File: config.mk
export PLATFORM = ihp-sg13g2
export DESIGN_NAME = sb_cfg_loader
export DESIGN_NICKNAME = d
export VERILOG_FILES = /design/src/rtl/sb_cfg_loader.sv
export SDC_FILE = /design/constraint.sdc
export NUM_CORES = 1
export LEC_CHECK = 0
export BUFFER_PORTS_ARGS = -buffer_cell sg13g2_buf_4
export CORE_UTILIZATION = 51
export DETAILED_ROUTE_END_ITERATION = 8
export PLACE_DENSITY = 0.78
export SYNTH_ARGS = -nofsm -noshare
export SYNTH_HDL_FRONTEND = slang
export SYNTH_SLANG_ARGS = --single-unit
export TNS_END_PERCENT = 5
File: constraint.sdc
create_clock -name clk -period 11.67 [get_ports clk]
set_input_delay 0.5835 -clock clk [delete_from_list [all_inputs] [get_ports clk]]
set_output_delay 0.5835 -clock clk [all_outputs]
set_load 0.005 [all_outputs]
File: src/rtl/sb_cfg_loader.sv
// Serial, framed and checksummed configuration loader for the switch-box routing matrix.
// Define CFG_READBACK_EN to add the serial readback port (rb_req/rb_valid/rb_bit).
module sb_cfg_loader #(
  parameter int NTB    = 5,
  parameter int NLR    = 4,
  parameter int WORD_W = 6
) (
  input  logic                             clk,
  input  logic                             rst,
  input  logic                             cfg_start,
  input  logic                             cfg_valid,
  input  logic                             cfg_bit,
  output logic                             cfg_ready,
  output logic                             cfg_busy,
  output logic                             cfg_done,
  output logic                             cfg_err,
  output logic [WORD_W*(2*NTB+2*NLR)-1:0]  cfg_bus
`ifdef CFG_READBACK_EN
  ,
  input  logic                             rb_req,
  output logic                             rb_valid,
  output logic                             rb_bit
`endif
);
  localparam int         NW       = 2*NTB + 2*NLR;
  localparam int         BW       = WORD_W*NW;
  localparam logic [6:0] LAST_BIT = 7'(BW - 1);
  localparam logic [2:0] LAST_WB  = 3'(WORD_W - 1);
  localparam logic [7:0] SYNC_PAT = 8'hA5;

  typedef enum logic [2:0] {
    S_IDLE   = 3'd0,
    S_SYNC   = 3'd1,
    S_LOAD   = 3'd2,
    S_CHECK  = 3'd3,
    S_COMMIT = 3'd4
  } state_e;

  state_e              state_q, state_d;
  logic [6:0]          sync_q, sync_d;
  logic [7:0]          sync_full_s;
  logic [BW-1:0]       shadow_q, shadow_d, bus_q, bus_d;
  logic [6:0]          bit_cnt_q, bit_cnt_d, wr_idx_s;
  logic [4:0]          widx_q, widx_d;
  logic [2:0]          wbit_q, wbit_d, chk_cnt_q, chk_cnt_d;
  logic [WORD_W-2:0]   word_q, word_d, chk_q, chk_d;
  logic [WORD_W-1:0]   word_full_s, chk_full_s, xor_q, xor_d;
  logic                illegal_q, illegal_d;
  logic                ready_q, ready_d, busy_q, busy_d, done_q, done_d, err_q, err_d;
  logic                accept_s, start_s;

  assign accept_s    = cfg_valid && ready_q;
  assign sync_full_s = {sync_q, cfg_bit};
  assign word_full_s = {word_q, cfg_bit};
  assign chk_full_s  = {chk_q, cfg_bit};
  // Words arrive MSB first but are stored low word first.
  assign wr_idx_s    = 7'(widx_q) * 7'(WORD_W) + 7'(LAST_WB - wbit_q);

  // Frame FSM next state, shadow/checksum datapath and pulse outputs
  always_comb begin
    state_d   = state_q;
    sync_d    = sync_q;
    shadow_d  = shadow_q;
    bit_cnt_d = bit_cnt_q;
    widx_d    = widx_q;
    wbit_d    = wbit_q;
    word_d    = word_q;
    xor_d     = xor_q;
    illegal_d = illegal_q;
    chk_d     = chk_q;
    chk_cnt_d = chk_cnt_q;
    bus_d     = bus_q;
    done_d    = 1'b0;
    err_d     = 1'b0;
    if (start_s) begin
      state_d   = S_SYNC;
      sync_d    = 7'd0;
      shadow_d  = {BW{1'b0}};
      bit_cnt_d = 7'd0;
      widx_d    = 5'd0;
      wbit_d    = 3'd0;
      word_d    = {(WORD_W-1){1'b0}};
      xor_d     = {WORD_W{1'b0}};
      illegal_d = 1'b0;
      chk_d     = {(WORD_W-1){1'b0}};
      chk_cnt_d = 3'd0;
    end else begin
      case (state_q)
        S_IDLE: state_d = S_IDLE;
        S_SYNC: begin
          if (accept_s) begin
            sync_d = sync_full_s[6:0];
            if (sync_full_s == SYNC_PAT) state_d = S_LOAD;
            else                         state_d = S_SYNC;
          end else begin
            state_d = S_SYNC;
          end
        end
        S_LOAD: begin
          if (accept_s) begin
            shadow_d[wr_idx_s] = cfg_bit;
            word_d = word_full_s[WORD_W-2:0];
            if (wbit_q == LAST_WB) begin
              xor_d  = xor_q ^ word_full_s;
              wbit_d = 3'd0;
              widx_d = widx_q + 5'd1;
              if (word_full_s[2:0] > 3'd4) illegal_d = 1'b1;
              else                         illegal_d = illegal_q;
            end else begin
              wbit_d = wbit_q + 3'd1;
            end
            if (bit_cnt_q == LAST_BIT) begin
              bit_cnt_d = 7'd0;
              state_d   = S_CHECK;
            end else begin
              bit_cnt_d = bit_cnt_q + 7'd1;
            end
          end else begin
            state_d = S_LOAD;
          end
        end
        S_CHECK: begin
          if (accept_s) begin
            chk_d = chk_full_s[WORD_W-2:0];
            if (chk_cnt_q == LAST_WB) begin
              chk_cnt_d = 3'd0;
              if ((chk_full_s == xor_q) && !illegal_q) begin
                state_d = S_COMMIT;
              end else begin
                state_d = S_IDLE;
                err_d   = 1'b1;
              end
            end else begin
              chk_cnt_d = chk_cnt_q + 3'd1;
            end
          end else begin
            state_d = S_CHECK;
          end
        end
        S_COMMIT: begin
          bus_d   = shadow_q;
          done_d  = 1'b1;
          state_d = S_IDLE;
        end
        default: state_d = S_IDLE;
      endcase
    end
    ready_d = (state_d == S_SYNC) || (state_d == S_LOAD) || (state_d == S_CHECK);
    busy_d  = (state_d != S_IDLE);
  end

  // Frame FSM state, datapath and registered status outputs
  always_ff @(posedge clk or posedge rst) begin
    if (rst) begin
      state_q   <= S_IDLE;
      sync_q    <= 7'd0;
      shadow_q  <= {BW{1'b0}};
      bus_q     <= {BW{1'b0}};
      bit_cnt_q <= 7'd0;
      widx_q    <= 5'd0;
      wbit_q    <= 3'd0;
      word_q    <= {(WORD_W-1){1'b0}};
      xor_q     <= {WORD_W{1'b0}};
      illegal_q <= 1'b0;
      chk_q     <= {(WORD_W-1){1'b0}};
      chk_cnt_q <= 3'd0;
      ready_q   <= 1'b0;
      busy_q    <= 1'b0;
      done_q    <= 1'b0;
      err_q     <= 1'b0;
    end else begin
      state_q   <= state_d;
      sync_q    <= sync_d;
      shadow_q  <= shadow_d;
      bus_q     <= bus_d;
      bit_cnt_q <= bit_cnt_d;
      widx_q    <= widx_d;
      wbit_q    <= wbit_d;
      word_q    <= word_d;
      xor_q     <= xor_d;
      illegal_q <= illegal_d;
      chk_q     <= chk_d;
      chk_cnt_q <= chk_cnt_d;
      ready_q   <= ready_d;
      busy_q    <= busy_d;
      done_q    <= done_d;
      err_q     <= err_d;
    end
  end

  assign cfg_ready = ready_q;
  assign cfg_busy  = busy_q;
  assign cfg_done  = done_q;
  assign cfg_err   = err_q;
  assign cfg_bus   = bus_q;

`ifdef CFG_READBACK_EN
  localparam logic [4:0] RB_END_W = 5'(NW);

  logic [BW-1:0] rb_sr_q, rb_sr_d;
  logic [4:0]    rb_w_q, rb_w_d;
  logic [2:0]    rb_b_q, rb_b_d;
  logic [6:0]    rb_idx_s;
  logic          rb_valid_q, rb_valid_d, rb_bit_q, rb_bit_d, rb_go_s;

  // A frame start cannot interrupt an active readback.
  assign rb_go_s  = rb_req && (state_q == S_IDLE);
  assign start_s  = cfg_start && !rb_valid_q && !rb_go_s;
  assign rb_idx_s = 7'(rb_w_q) * 7'(WORD_W) + 7'(LAST_WB - rb_b_q);

  // Readback sequencer: word 0 MSB first through the last word
  always_comb begin
    rb_sr_d    = rb_sr_q;
    rb_w_d     = rb_w_q;
    rb_b_d     = rb_b_q;
    rb_valid_d = rb_valid_q;
    rb_bit_d   = rb_bit_q;
    if (rb_go_s) begin
      rb_sr_d    = bus_q;
      rb_valid_d = 1'b1;
      rb_bit_d   = bus_q[WORD_W-1];
      rb_w_d     = 5'd0;
      rb_b_d     = 3'd1;
    end else if (rb_valid_q) begin
      if (rb_w_q == RB_END_W) begin
        rb_valid_d = 1'b0;
        rb_bit_d   = 1'b0;
      end else begin
        rb_bit_d = rb_sr_q[rb_idx_s];
        if (rb_b_q == LAST_WB) begin
          rb_b_d = 3'd0;
          rb_w_d = rb_w_q + 5'd1;
        end else begin
          rb_b_d = rb_b_q + 3'd1;
        end
      end
    end else begin
      rb_valid_d = 1'b0;
    end
  end

  // Readback registers
  always_ff @(posedge clk or posedge rst) begin
    if (rst) begin
      rb_sr_q    <= {BW{1'b0}};
      rb_w_q     <= 5'd0;
      rb_b_q     <= 3'd0;
      rb_valid_q <= 1'b0;
      rb_bit_q   <= 1'b0;
    end else begin
      rb_sr_q    <= rb_sr_d;
      rb_w_q     <= rb_w_d;
      rb_b_q     <= rb_b_d;
      rb_valid_q <= rb_valid_d;
      rb_bit_q   <= rb_bit_d;
    end
  end

  assign rb_valid = rb_valid_q;
  assign rb_bit   = rb_bit_q;
`else
  assign start_s = cfg_start;
`endif

endmodule

# After elaboration in Yosys (flattened, before gate mapping)
# Cells that the tools add are included.
[totals] reg_bits=265 latchBits=0 out_inout_bits=112 memories=0 rom_bits=0 ram_bits=0
[classes] addsub=6 div_mod_pow=0 n_mux=56 mul=1 n_reduce_logical=19 bitwise=2 order_cmp=3 n_eq_ne=12 shifts=0
[ops] cell="$mux W108" n=3
[ops] cell="$bwmux W108" n=1
[ops] cell="$mux W5" n=10
[ops] cell="$mux W7" n=7
[ops] cell="$mux W3" n=15
[ops] cell="$mux W6" n=4
[ops] cell="$mux W1" n=13
[ops] cell="$eq A3 B2 Y1 const B" n=4
[ops] cell="$reduce_bool A2 Y1" n=6
[ops] cell="$eq A3 B3 Y1 const B" n=3
[ops] cell="$pmux W3 S3" n=1
[ops] cell="$eq A8 B8 Y1 const B" n=1
[ops] cell="$lt A7 B8 Y1 const B" n=1
[ops] cell="$reduce_and A2 Y1" n=4
[ops] cell="$add A7 B1 Y7 const B" n=1
[ops] cell="$add A7 B7 Y7" n=1
[ops] cell="$demux W1 S7" n=1
[ops] cell="$eq A7 B7 Y1 const B" n=1
[ops] cell="$ge A7 B1 Y1 const B" n=1
[ops] cell="$add A3 B1 Y3 const B" n=2
[ops] cell="$eq A3 B1 Y1 const B" n=2
[ops] cell="$eq A6 B6 Y1" n=1
[ops] cell="$mul A5 B2 Y6 const B" n=1
[ops] cell="$xor A6 B6 Y6" n=1
[ops] cell="other kinds (11)" n=14

# Longest topological paths before layout
# Gate-level depths: netlist of the first run.
[logic_depth] depth_word=10 mapped_depth=12

# Worst setup path before layout of the first run
# OpenSTA, ideal clock, no wires.
[synth_path] path_type="input to register" start="in cfg_valid" end="reg bit_cnt_q[5]" t_arrival_ns=1.533 path_stages=9 path_buffers=2 path_slack_ns=10.020 cell_sequence="nand2_1 nor3_1 buf_2 and3_1 buf_2 nand3_1 nor2_1 xor2_1 and2_1"
[synth_via] elab_chain_len=3
[synth_rtl] item="start, declared" line_no="11" rtl="input logic cfg_valid,"
[synth_rtl] item="$logic_and A1 B1 Y1" line_no="52" rtl="assign accept_s = cfg_valid && ready_q;"
[synth_rtl] item="$reduce_bool A2 Y1 (no line)"
[synth_rtl] item="$reduce_and A2 Y1 (no line)"
[synth_rtl] item="end signal, assigned" line_no="176" rtl="bit_cnt_q <= bit_cnt_d;"
[synth_rtl] item="end, declared" line_no="43" rtl="logic [6:0] bit_cnt_q, bit_cnt_d, wr_idx_s;"
# Every way passes these cells.
# A chain may end at the register's enable or synchronous reset.

# Worst setup path after layout of the first run
[layout_path] start="in cfg_start" end="reg bus_q[80] (netlist: cfg_bus[80])"
[layout_via] elab_chain_len=2
[layout_rtl] item="start, declared" line_no="10" rtl="input logic cfg_start,"
[layout_rtl] item="$not A1 Y1 (no line)"
[layout_rtl] item="$reduce_and A2 Y1 (no line)"
[layout_rtl] item="end signal, assigned" line_no="158" rtl="bus_q <= {BW{1'b0}};"
[layout_rtl] item="end signal, assigned" line_no="175" rtl="bus_q <= bus_d;"
[layout_rtl] item="end, declared" line_no="42" rtl="logic [BW-1:0] shadow_q, shadow_d, bus_q, bus_d;"
# Every way passes these cells.

==> results of run 1 <==
-- layer usage --
layer   wire length, um  GRT usage [%]  vias to the layer above
Metal3            18400           14.0                      223
Metal1                -              -                     4793
Metal4             1210          0.266                        4
Metal5              107         0.0729                        -
Metal2            22000           21.7                     4284
-- power by group through the flow --
stage                     Combinational [mW]  Clock (mW)  Sequential, mW
after global routing                  0.0324       0.876            1.23
after CTS                             0.0294       0.843            1.23
final                                 0.0293       0.839            1.23
after global placement                0.0286           0            1.24
after floorplan                       0.0183           0            1.25
after detailed placement              0.0293           0            1.24
-- logic make-up (layout without fill, tap and decap cells) --
logic type / after synthesis / in the layout / synth area share [%]
buffers and inverters: 125 / 340 / 4.79
and+or+nand+nor: 456 / 456 / 16.5
muxes: 191 / 191 / 14.8
AOI/OAI and AO/OA: 163 / 163 / 6.83
xor gates and xnor gates: 26 / 26 / 1.61
DFF: 265 / 265 / 55.4
-- final cells by class --
cell class                 count  share of cell area, %
timing repair buffer         274                   10.4
sequential                   265                   47.6
clock inverter                 1                 0.0199
inverter                      15                  0.313
clock buffer                  50                   7.59
multi-input combinational    836                   34.1
-- cell usage in the layout, fill, tap and decap left out, types with 3 or more instances in the layout --
master and instances:
buf_1 158, nand3b_1 3, nor4_1 6, nand4_1 4, dfrbpq_1 265, buf_8 9, nand2_1 125, nor2b_1 83
mux2_1 191, xor2_1 12, xnor2_1 14, or2_1 26, a21oi_1 56, a22oi_1 6, nand2b_1 42, o21ai_1 78
and2_1 11, buf_4 116, a21oi_2 3, a221oi_1 12, buf_16 41, inv_1 14, nor3_1 54, and3_1 4
nor2_1 74, a21o_1 8, nand3_1 14
-- Yosys cell counts --
library cell	instances	area, um^2
nor4_2	1	21.8
and2_1	11	99.8
xnor2_1	14	203
nand3b_1	3	38.1
nand2b_1	42	381
dfrbpq_1	265	13000
mux2_1	191	3470
buf_2	36	327
a221oi_1	12	174
a22oi_1	6	65.1
nor2b_2	1	12.7
a21oi_2	3	43.5
buf_8	2	47.2
or3_1	2	25.4
nor2_2	2	21.8
and3_1	4	50.8
a21o_1	8	102
xor2_1	12	174
buf_1	57	414
nor3_1	54	490
inv_1	13	70.8
inv_2	2	14.5
and4_1	1	14.5
buf_4	14	203
buf_16	1	45.4
nand2b_2	1	14.5
nand2_2	1	10.9
nand4_1	4	43.5
nand2_1	125	907
o21ai_1	78	708
a21oi_1	56	508
nor4_1	6	65.3
or2_1	26	236
nand3_1	14	127
nor2b_1	83	753
nor3_2	1	16.3
nor2_1	74	537
-- stage by stage --
step / hold WS (ns) / cell area, um^2 / power, mW
floorplan: 0.278 / 23400 / 1.27
global placement: 0.288 / 25200 / 1.27
detailed placement: 0.292 / 25200 / 1.27
CTS: 0.304 / 27300 / 2.10
global route: 0.314 / 27300 / 2.14
finish: 0.301 / 27300 / 2.10
-- worst max-delay path by stage --
stage	startpoint	end	slack, ns
after global placement	cfg_start	cfg_bus[48]	8.95
after global routing	state_q[2]	cfg_bus[83]	9.05
final	cfg_start	cfg_bus[80]	9.24
after floorplan	rst	bit_cnt_q[0]	6.40
after detailed placement	cfg_start	cfg_bus[83]	8.88
after CTS	cfg_start	cfg_bus[83]	9.22
-- registers in the layout (all words and copies together), names as in the netlist, 3 cells and up --
name,count
cfg_bus,108
shadow_q,108
bit_cnt_q,7
sync_q,7
xor_q,6
chk_q,5
widx_q,5
word_q,5
chk_cnt_q,3
state_q,3
wbit_q,3
-- worst max-delay path, cell delays in order --
cell	delay, ns
buf_4	0.07
nor4_1	0.65
buf_1	0.32
buf_1	0.26
buf_1	0.25
buf_1	0.25
mux2_1	0.21
==> metrics, run 1 <==
Initial Util 51.8%; Post-CTS Setup Bufs 0; fmax a little over 0.4 GHz; Via density between 6 and 7; Max VDD drop 1000 uV; fin cells 1441; row cnt 56; Mapped Cells around 1200; dpl ws 8.88 ns; Ports 117; TritonCTS clock tree built; setup TNS 0 ns; switch share 14.1%; initial antenna violation count 0; area grow syn2layout 16.5%; Register Area 13000 um^2; Iter 0 DRT Violations 521; Worst Setup End Kind flop; Worst Hold Class reg2reg; WP data arrival 2.61 ns; final hold vios 0; status finished, final reports clean; actual slew at the worst max-slew pin 0.801 ns; vias post-DR slightly above 9000; max-cap violations 0; DRC viols 0; htree depth 3; syn_area_per_cell 19.1 um^2; Clock transition at path regs 0.02 ns; Die Wd ~250 um; per-cell routed wire length 28.9 um; Core ar. 45200 um^2; Yosys reg bits between 200 and 300; hold endpoint sync_q[6]; reg2reg setup slack 9.31 ns; startpoint types primary input; pins over their fanout limit 0; die area slightly above 60000 um^2; remaining antenna violation count after routing 0; post-synthesis cell type count 37; Min-Delay Path Depth 2; Internal Power ~1.8 mW; min cycle time layout about 2.4 ns; Root Driver buf_8; final wirelength 41700 um; cell area after synthesis between 20000 and 25000 um^2; Die Y between 200 and 250 um; number of nets in the layout approximately 1400; Final Max Tran Viols 0; Post-CTS Resized 0; largest net degree at the start of global routing 9; FF-to-FF Start state_q[2]; Layout Utilization 60.3%; Placer Congestion 0.490; post-synthesis sequential area ratio 55.4%; Pre-antenna DRT Iters 4; Clock Latency Late Sink just over 0.3 ns; hold_sp sync_q[6]; P_leak 1320 nW; kind of critical path in2reg; share of layout cells above drive strength 1 12.4%; Yosys warnings 1; Worst Path Max Fanout 8; placed cells roughly 1400; All-Layer GR Usage 8.82%; grt total ovfl 0; port bufs 116; RSZ-0062 raised after global routing no; CTS sink cnt 265; Post-CTS Hold Buffers 0; ANT cells 0; PD cells 76.9 nW/um^2; final worst-path cycle share 20.8%; PnR worst setup slack 9.24 ns; Net Switching ~0.30 mW; maximum clock insertion buffer count 3; area taken by multi-input logic gates 9310 um^2; Register-to-Register Path Depth 7; Flop pwr share 58.6%; slew margin rel. 68.0%; first-pass GRT wire length 65700 um; final clock skew 0.0105 ns; TAP cells 0; vias in the first global route ~9700; Detail Placement HPWL 31200 um; post-synth net total 1231; Setup violations, final 0; clock network power share about two fifths; CTS buffer count between 40 and 50; R2R Path End cfg_bus[80]; fillcell total 2197; Logic pwr share under 10%; CP required roughly 12 ns
Note: power is estimated with default switching activity, not from simulation.
==> run 2, diff against run 1 <==
Clock period 11.67 ns to 2.4 ns, I/O delays scaled along.
==> run 2 against run 1 <==
Final cell count increased by 0.90%. Wire length increased by 1.4%. Highest routed layer unchanged. Hold slack got worse by 0.17 ns. Sequential cell count unchanged. Critical path type is now reg2reg.
==> metrics, run 2 (same netlist as run 1, synthesis figures left out) <==
status finished, final reports clean (unchanged); Worst Hold Class in2reg (was reg2reg); Iter 0 DRT Violations 527 (was 521); startpoint types flop (was primary input); Via density 6.50 (was 6.46); CP most frequent cell buf_1 (unchanged); placed cell area 25300 um^2 (was 25200 um^2); pins over their fanout limit 0 (unchanged); Max VDD drop 6860 uV (was 1000 uV); ANT cells 0 (unchanged); placed cells 1401 (was 1390); row cnt 56 (unchanged); TritonCTS clock tree built (unchanged); share of layout cells above drive strength 1 12.7% (was 12.4%); remaining antenna violation count after routing 0 (unchanged); Detail Placement HPWL 31700 um (was 31200 um); final clock skew 0.0107 ns (was 0.0105 ns); TAP cells 0 (unchanged); Clock transition at path regs 0.03 ns (was 0.02 ns); CTS buffer count 43 (unchanged); Pre-antenna DRT Iters 5 (was 4); Top delay family on crit path compound AO/OA/AOI/OAI gates (was buffers and inverters); min cycle time layout 2.05 ns; kind of critical path reg2reg (was in2reg); fin cells 1454 (was 1441); Metal3 Use GR 14.2% (was 14.0%); Core ar. 45200 um^2 (unchanged); Design Area, Final 27400 um^2 (was 27300 um^2); commonest non-fill, non-tap cell in the layout dfrbpq_1 (unchanged); Global Route Metal2 Usage 22.2% (was 21.7%); Ports 117 (unchanged); area grow syn2layout 17.1% (was 16.5%); final wirelength 42300 um (was 41700 um); slew margin rel. 74.4% (was 68.0%); Initial Util 51.8% (unchanged); Metal4 WL 1680 um (was 1210 um); DRT Metal2 WL 21900 um (was 22000 um); initial antenna violation count 0 (unchanged); first-pass GRT wire length 66700 um (was 65700 um); Post-CTS Setup Bufs 0 (unchanged); fillcell total 2186 (was 2197); hold_ws 0.136 ns (was 0.301 ns); die area 62100 um^2 (unchanged); maximum clock insertion buffer count 3 (unchanged); GR peak layer Metal2 (unchanged); vias post-DR 9446 (was 9304); Register Area 13000 um^2 (unchanged); final worst-path cycle share 85.5%; RSZ-0062 raised after global routing no (unchanged); actual slew at the worst max-slew pin 0.641 ns (was 0.801 ns); setup TNS 0 ns (unchanged); Metal3 wire len 18600 um (was 18400 um); Die Y 249 um (unchanged); slowest CP cell a221oi_1 (was nor4_1); max-cap violations 0 (unchanged); CP required 2.57 ns (was 11.85 ns); Final Max Tran Viols 0 (unchanged); vias in the first global route 9857 (was 9658); largest net degree at the start of global routing 9 (unchanged); Worst Path Max Fanout 8 (unchanged); Setup violations, final 0 (unchanged); Placer Congestion 0.494 (was 0.490); number of nets in the layout 1453 (was 1440); dpl ws 0.370 ns (was 8.88 ns); DRC viols 0 (unchanged); per-cell routed wire length 29.1 um (was 28.9 um); most frequent cells in the layout 265 x dfrbpq_1, 191 x mux2_1, 163 x buf_1, 125 x nand2_1, 116 x buf_4 (was 265 x dfrbpq_1, 191 x mux2_1, 158 x buf_1, 125 x nand2_1, 116 x buf_4); All-Layer GR Usage 9.00% (was 8.82%); final hold vios 0 (unchanged); port bufs 116 (unchanged); crit path cell chain buf_1, nor2_1, a21o_1, a221oi_1, mux2_1, a21oi_2, buf_1, buf_1, a21oi_1, o21ai_1 (was buf_4, nor4_1, buf_1, buf_1, buf_1, buf_1, mux2_1); PnR worst setup slack 0.347 ns (was 9.24 ns); area taken by multi-input logic gates 9310 um^2 (unchanged); Die Wd 249 um (unchanged); P_leak 1320 nW (about the same); htree depth 3 (unchanged); Worst Setup End Kind flop (unchanged); WP data arrival 2.22 ns (was 2.61 ns); CP Buf/Inv Count 3 (was 5); CP max stage delay 0.30 ns (was 0.65 ns); global routing usage on Metal4 0.329% (was 0.266%); CTS sink cnt 265 (unchanged); grt total ovfl 0 (unchanged); fmax just under 0.5 GHz; Clock Latency Late Sink 0.31 ns (about the same); PD cells 372 nW/um^2 (was 76.9 nW/um^2); Root Driver buf_8 (unchanged)
run 2: cell types whose count changed in the layout (fill, tap and decap cells not counted):
cell and delta:
inv_4 +1, dlygate4sd3_1 +2, inv_1 -1, buf_1 +5
buf_2 +6
run 2: area by class of cell:
cell class / count / area share, %
Clock buffer: 50 / 7.56
Clock inverter: 1 / 0.0199
Inverter: 15 / 0.331
Multi-Input combinational cell: 836 / 34.0
Sequential cell: 265 / 47.4
Timing Repair Buffer: 287 / 10.8
run 2: final timing paths:
check / from / end / slack, ns / cells after the start
setup reg to reg: wbit_q[2] / shadow_q[2] / 0.35 / 10
min in group asynchronous: rst / cfg_bus[98] / 0.42 / 3
hold / removal: cfg_valid / state_q[0] / 0.14 / 4
setup / recovery: wbit_q[2] / shadow_q[2] / 0.35 / 10
max in group asynchronous: rst / cfg_bus[1] / 1.10 / 7
hold reg to reg: sync_q[6] / sync_q[6] / 0.30 / 2
run 2: timing repair:
item                                   CTS  global route
endpoints found under the hold margin    0             3
hold buffers                             0             2
gates resized for setup                  0             0
run 2: stage by stage:
step | power (mW) | utilization [%]
6_report | 10.2 | 60.6
5_1_grt | 10.4 | 60.6
4_1_cts | 10.2 | 60.6
3_5_place_dp | 6.17 | 56.0
3_3_place_gp | 6.17 | 56.0
2_1_floorplan | 6.12 | -
run 2: where the power goes:
group | internal (mW) | switching [mW]
Clock | 2.75 | 1.32
Combinational | 0.0376 | 0.111
Sequential | 5.97 | 0.000758
run 2: routing by layer:
layer	up-vias	share of wire, %
Metal2	4318	52
Metal1	4822	-
Metal4	11	4.0
Metal3	295	44
Metal5	-	0.21
run 2: worst min-delay path: stages:
cell     delay, ns
buf_4         0.07
nand2_1       0.06
o21ai_1       0.08
nand2_1       0.04
==> run 3, diff against run 2 <==
Settings changed: CAP_MARGIN from default to 20, CORE_UTILIZATION 51 to 34, PLACE_DENSITY 0.78 to 0.57.
==> run 3 against run 2 <==
Core utilization is 20 points lower. Worst setup slack worse by 0.066 ns. Register-to-register slack got worse by 0.07 ns. Hold slack lost 0.080 ns. Via count fell by 3.2%. Sequential cell count stayed put. Clock power is 1% higher. Critical endpoint is now shadow_q[1]. Wire length rose by 5.7%. Die area increased by 42%. Design area is 0.38% higher. Final cell count increased by 0.76%. Largest cell class unchanged. Sequential power hardly changed.
==> metrics, run 3 (same netlist as run 1, synthesis figures left out) <==
status finished, final reports clean (unchanged); pins over their fanout limit 0 (unchanged); P_leak 2740 nW (was 1320 nW); htree depth 3 (unchanged); Post-CTS Setup Bufs 0 (unchanged); Worst Setup End Kind flop (unchanged); Core ar. 68400 um^2 (was 45200 um^2); die area 88500 um^2 (was 62100 um^2); remaining antenna violation count after routing 0 (unchanged); Setup violations, final 0 (unchanged); share of layout cells above drive strength 1 13.0% (was 12.7%); fin cells 1465 (was 1454); Final Max Tran Viols 0 (unchanged); ANT cells 0 (unchanged); Clock Latency Late Sink 0.31 ns (about the same); Design Power 10.2 mW (about the same); min cycle time layout 2.12 ns (was 2.05 ns); Via density 6.24 (was 6.50); placed cells 1413 (was 1401); All-Layer GR Usage 6.58% (was 9.00%); kind of critical path reg2reg (unchanged); max-cap violations 0 (unchanged); Die Y 297 um (was 249 um); placed cell area 25400 um^2 (was 25300 um^2); Ports 117 (unchanged); port bufs 116 (unchanged); Design Area, Final 27500 um^2 (was 27400 um^2); final worst-path cycle share 88.3% (was 85.5%); Die Wd 297 um (was 249 um); Detail Placement HPWL 33700 um (was 31700 um); Layout Utilization 40.3% (was 60.6%); fmax 0.472 GHz (was 0.487 GHz); DRC viols 0 (unchanged); Metal4 WL 684 um (was 1680 um); WP data arrival 2.29 ns (was 2.22 ns); PD cells 372 nW/um^2 (about the same); TAP cells 0 (unchanged); Register-to-Register Path Depth 12 (was 10); setup TNS 0 ns (unchanged); area grow syn2layout 17.5% (was 17.1%); Worst Hold Class in2async (was in2reg); Post-CTS Hold Buffers 1 (was 0); hold_ws 0.0559 ns (was 0.136 ns); most frequent cells in the layout 265 x dfrbpq_1, 191 x mux2_1, 170 x buf_1, 125 x nand2_1, 118 x buf_4 (was 265 x dfrbpq_1, 191 x mux2_1, 163 x buf_1, 125 x nand2_1, 116 x buf_4); slew margin rel. 81.0% (was 74.4%); CTS buffer count 43 (unchanged); RSZ-0062 raised after global routing no (unchanged); Clock transition at path regs 0.03 ns (about the same); vias in the first global route 9784 (was 9857); Metal3 wire len 21600 um (was 18600 um); DRT Metal2 WL 22400 um (was 21900 um); commonest non-fill, non-tap cell in the layout dfrbpq_1 (unchanged); reg2reg setup slack 0.28 ns (was 0.35 ns); final wirelength 44700 um (was 42300 um); FF-to-FF Start widx_q[1] (was wbit_q[2]); CTS sink cnt 265 (unchanged); number of nets in the layout 1464 (was 1453); CP required 2.57 ns (about the same); Worst Path Max Fanout 8 (unchanged); Pre-antenna DRT Iters 4 (was 5); Iter 0 DRT Violations 424 (was 527); Initial Util 34.3% (was 51.8%); final hold vios 0 (unchanged); Max VDD drop 13200 uV (was 6860 uV); dpl ws 0.342 ns (was 0.370 ns); vias post-DR 9141 (was 9446); grt total ovfl 0 (unchanged); per-cell routed wire length 30.5 um (was 29.1 um); PnR worst setup slack 0.282 ns (was 0.347 ns); final clock skew 0.0108 ns (was 0.0107 ns); initial antenna violation count 0 (unchanged); startpoint types flop (unchanged); row cnt 69 (was 56); Root Driver buf_8 (unchanged); actual slew at the worst max-slew pin 0.477 ns (was 0.641 ns); Post-CTS Resized 0 (unchanged); largest net degree at the start of global routing 9 (unchanged); TritonCTS clock tree built (unchanged); first-pass GRT wire length 69100 um (was 66700 um); Placer Congestion 0.514 (was 0.494); R2R Path End shadow_q[1] (was shadow_q[2]); maximum clock insertion buffer count 3 (unchanged)
[run 3: changes by cell type in the layout (fill, tap and decap cells not counted), sizes merged]
cell,delta
dlygate4sd3,-1
buf,+12
[run 3: layer usage]
| metal | track usage (%) | vias to the layer above | share of wire (%) |
|---|---|---|---|
| Metal1 | - | 4835 | - |
| Metal2 | 15.2 | 4186 | 50 |
| Metal3 | 11.4 | 120 | 48 |
| Metal4 | 0.0530 | 0 | 1.5 |
| Metal5 | 0 | - | 0 |
[run 3: final cells by class]
cell class	instances	area (um^2)
sequential	265	13000
inverter	15	90.7
clock inverter	1	5.44
clock buffer	50	2070
multi-input combinational	836	9310
fill	4092	40800
timing repair buffer	298	3060
[run 3: worst max path at each step]
stage,from,depth (start not counted),to
final,widx_q[1],12,shadow_q[1]
after global routing,widx_q[1],12,shadow_q[2]
after CTS,widx_q[1],12,shadow_q[1]
after detailed placement,widx_q[1],12,shadow_q[1]
after global placement,widx_q[1],12,shadow_q[2]
after floorplan,wbit_q[2],11,shadow_q[24]
[run 3: power by group]
| group | internal, mW | total [mW] | switching [mW] |
|---|---|---|---|
| registers | 5.97 | 5.97 | 0.000761 |
| clock network | 2.75 | 4.11 | 1.36 |
| logic | 0.0384 | 0.150 | 0.112 |
| total | 8.76 | 10.2 | 1.47 |
[run 3: worst max-delay path, stage by stage, from the launching register on]
cell and delay (ns):
dfrbpq_1 0.19, buf_1 0.16, buf_1 0.17, and2_1 0.11, a21o_1 0.13, a21o_1 0.13, a221oi_1 0.28, buf_1 0.21
buf_1 0.18, buf_1 0.17, or2_1 0.11, a21oi_1 0.03, o21ai_1 0.10
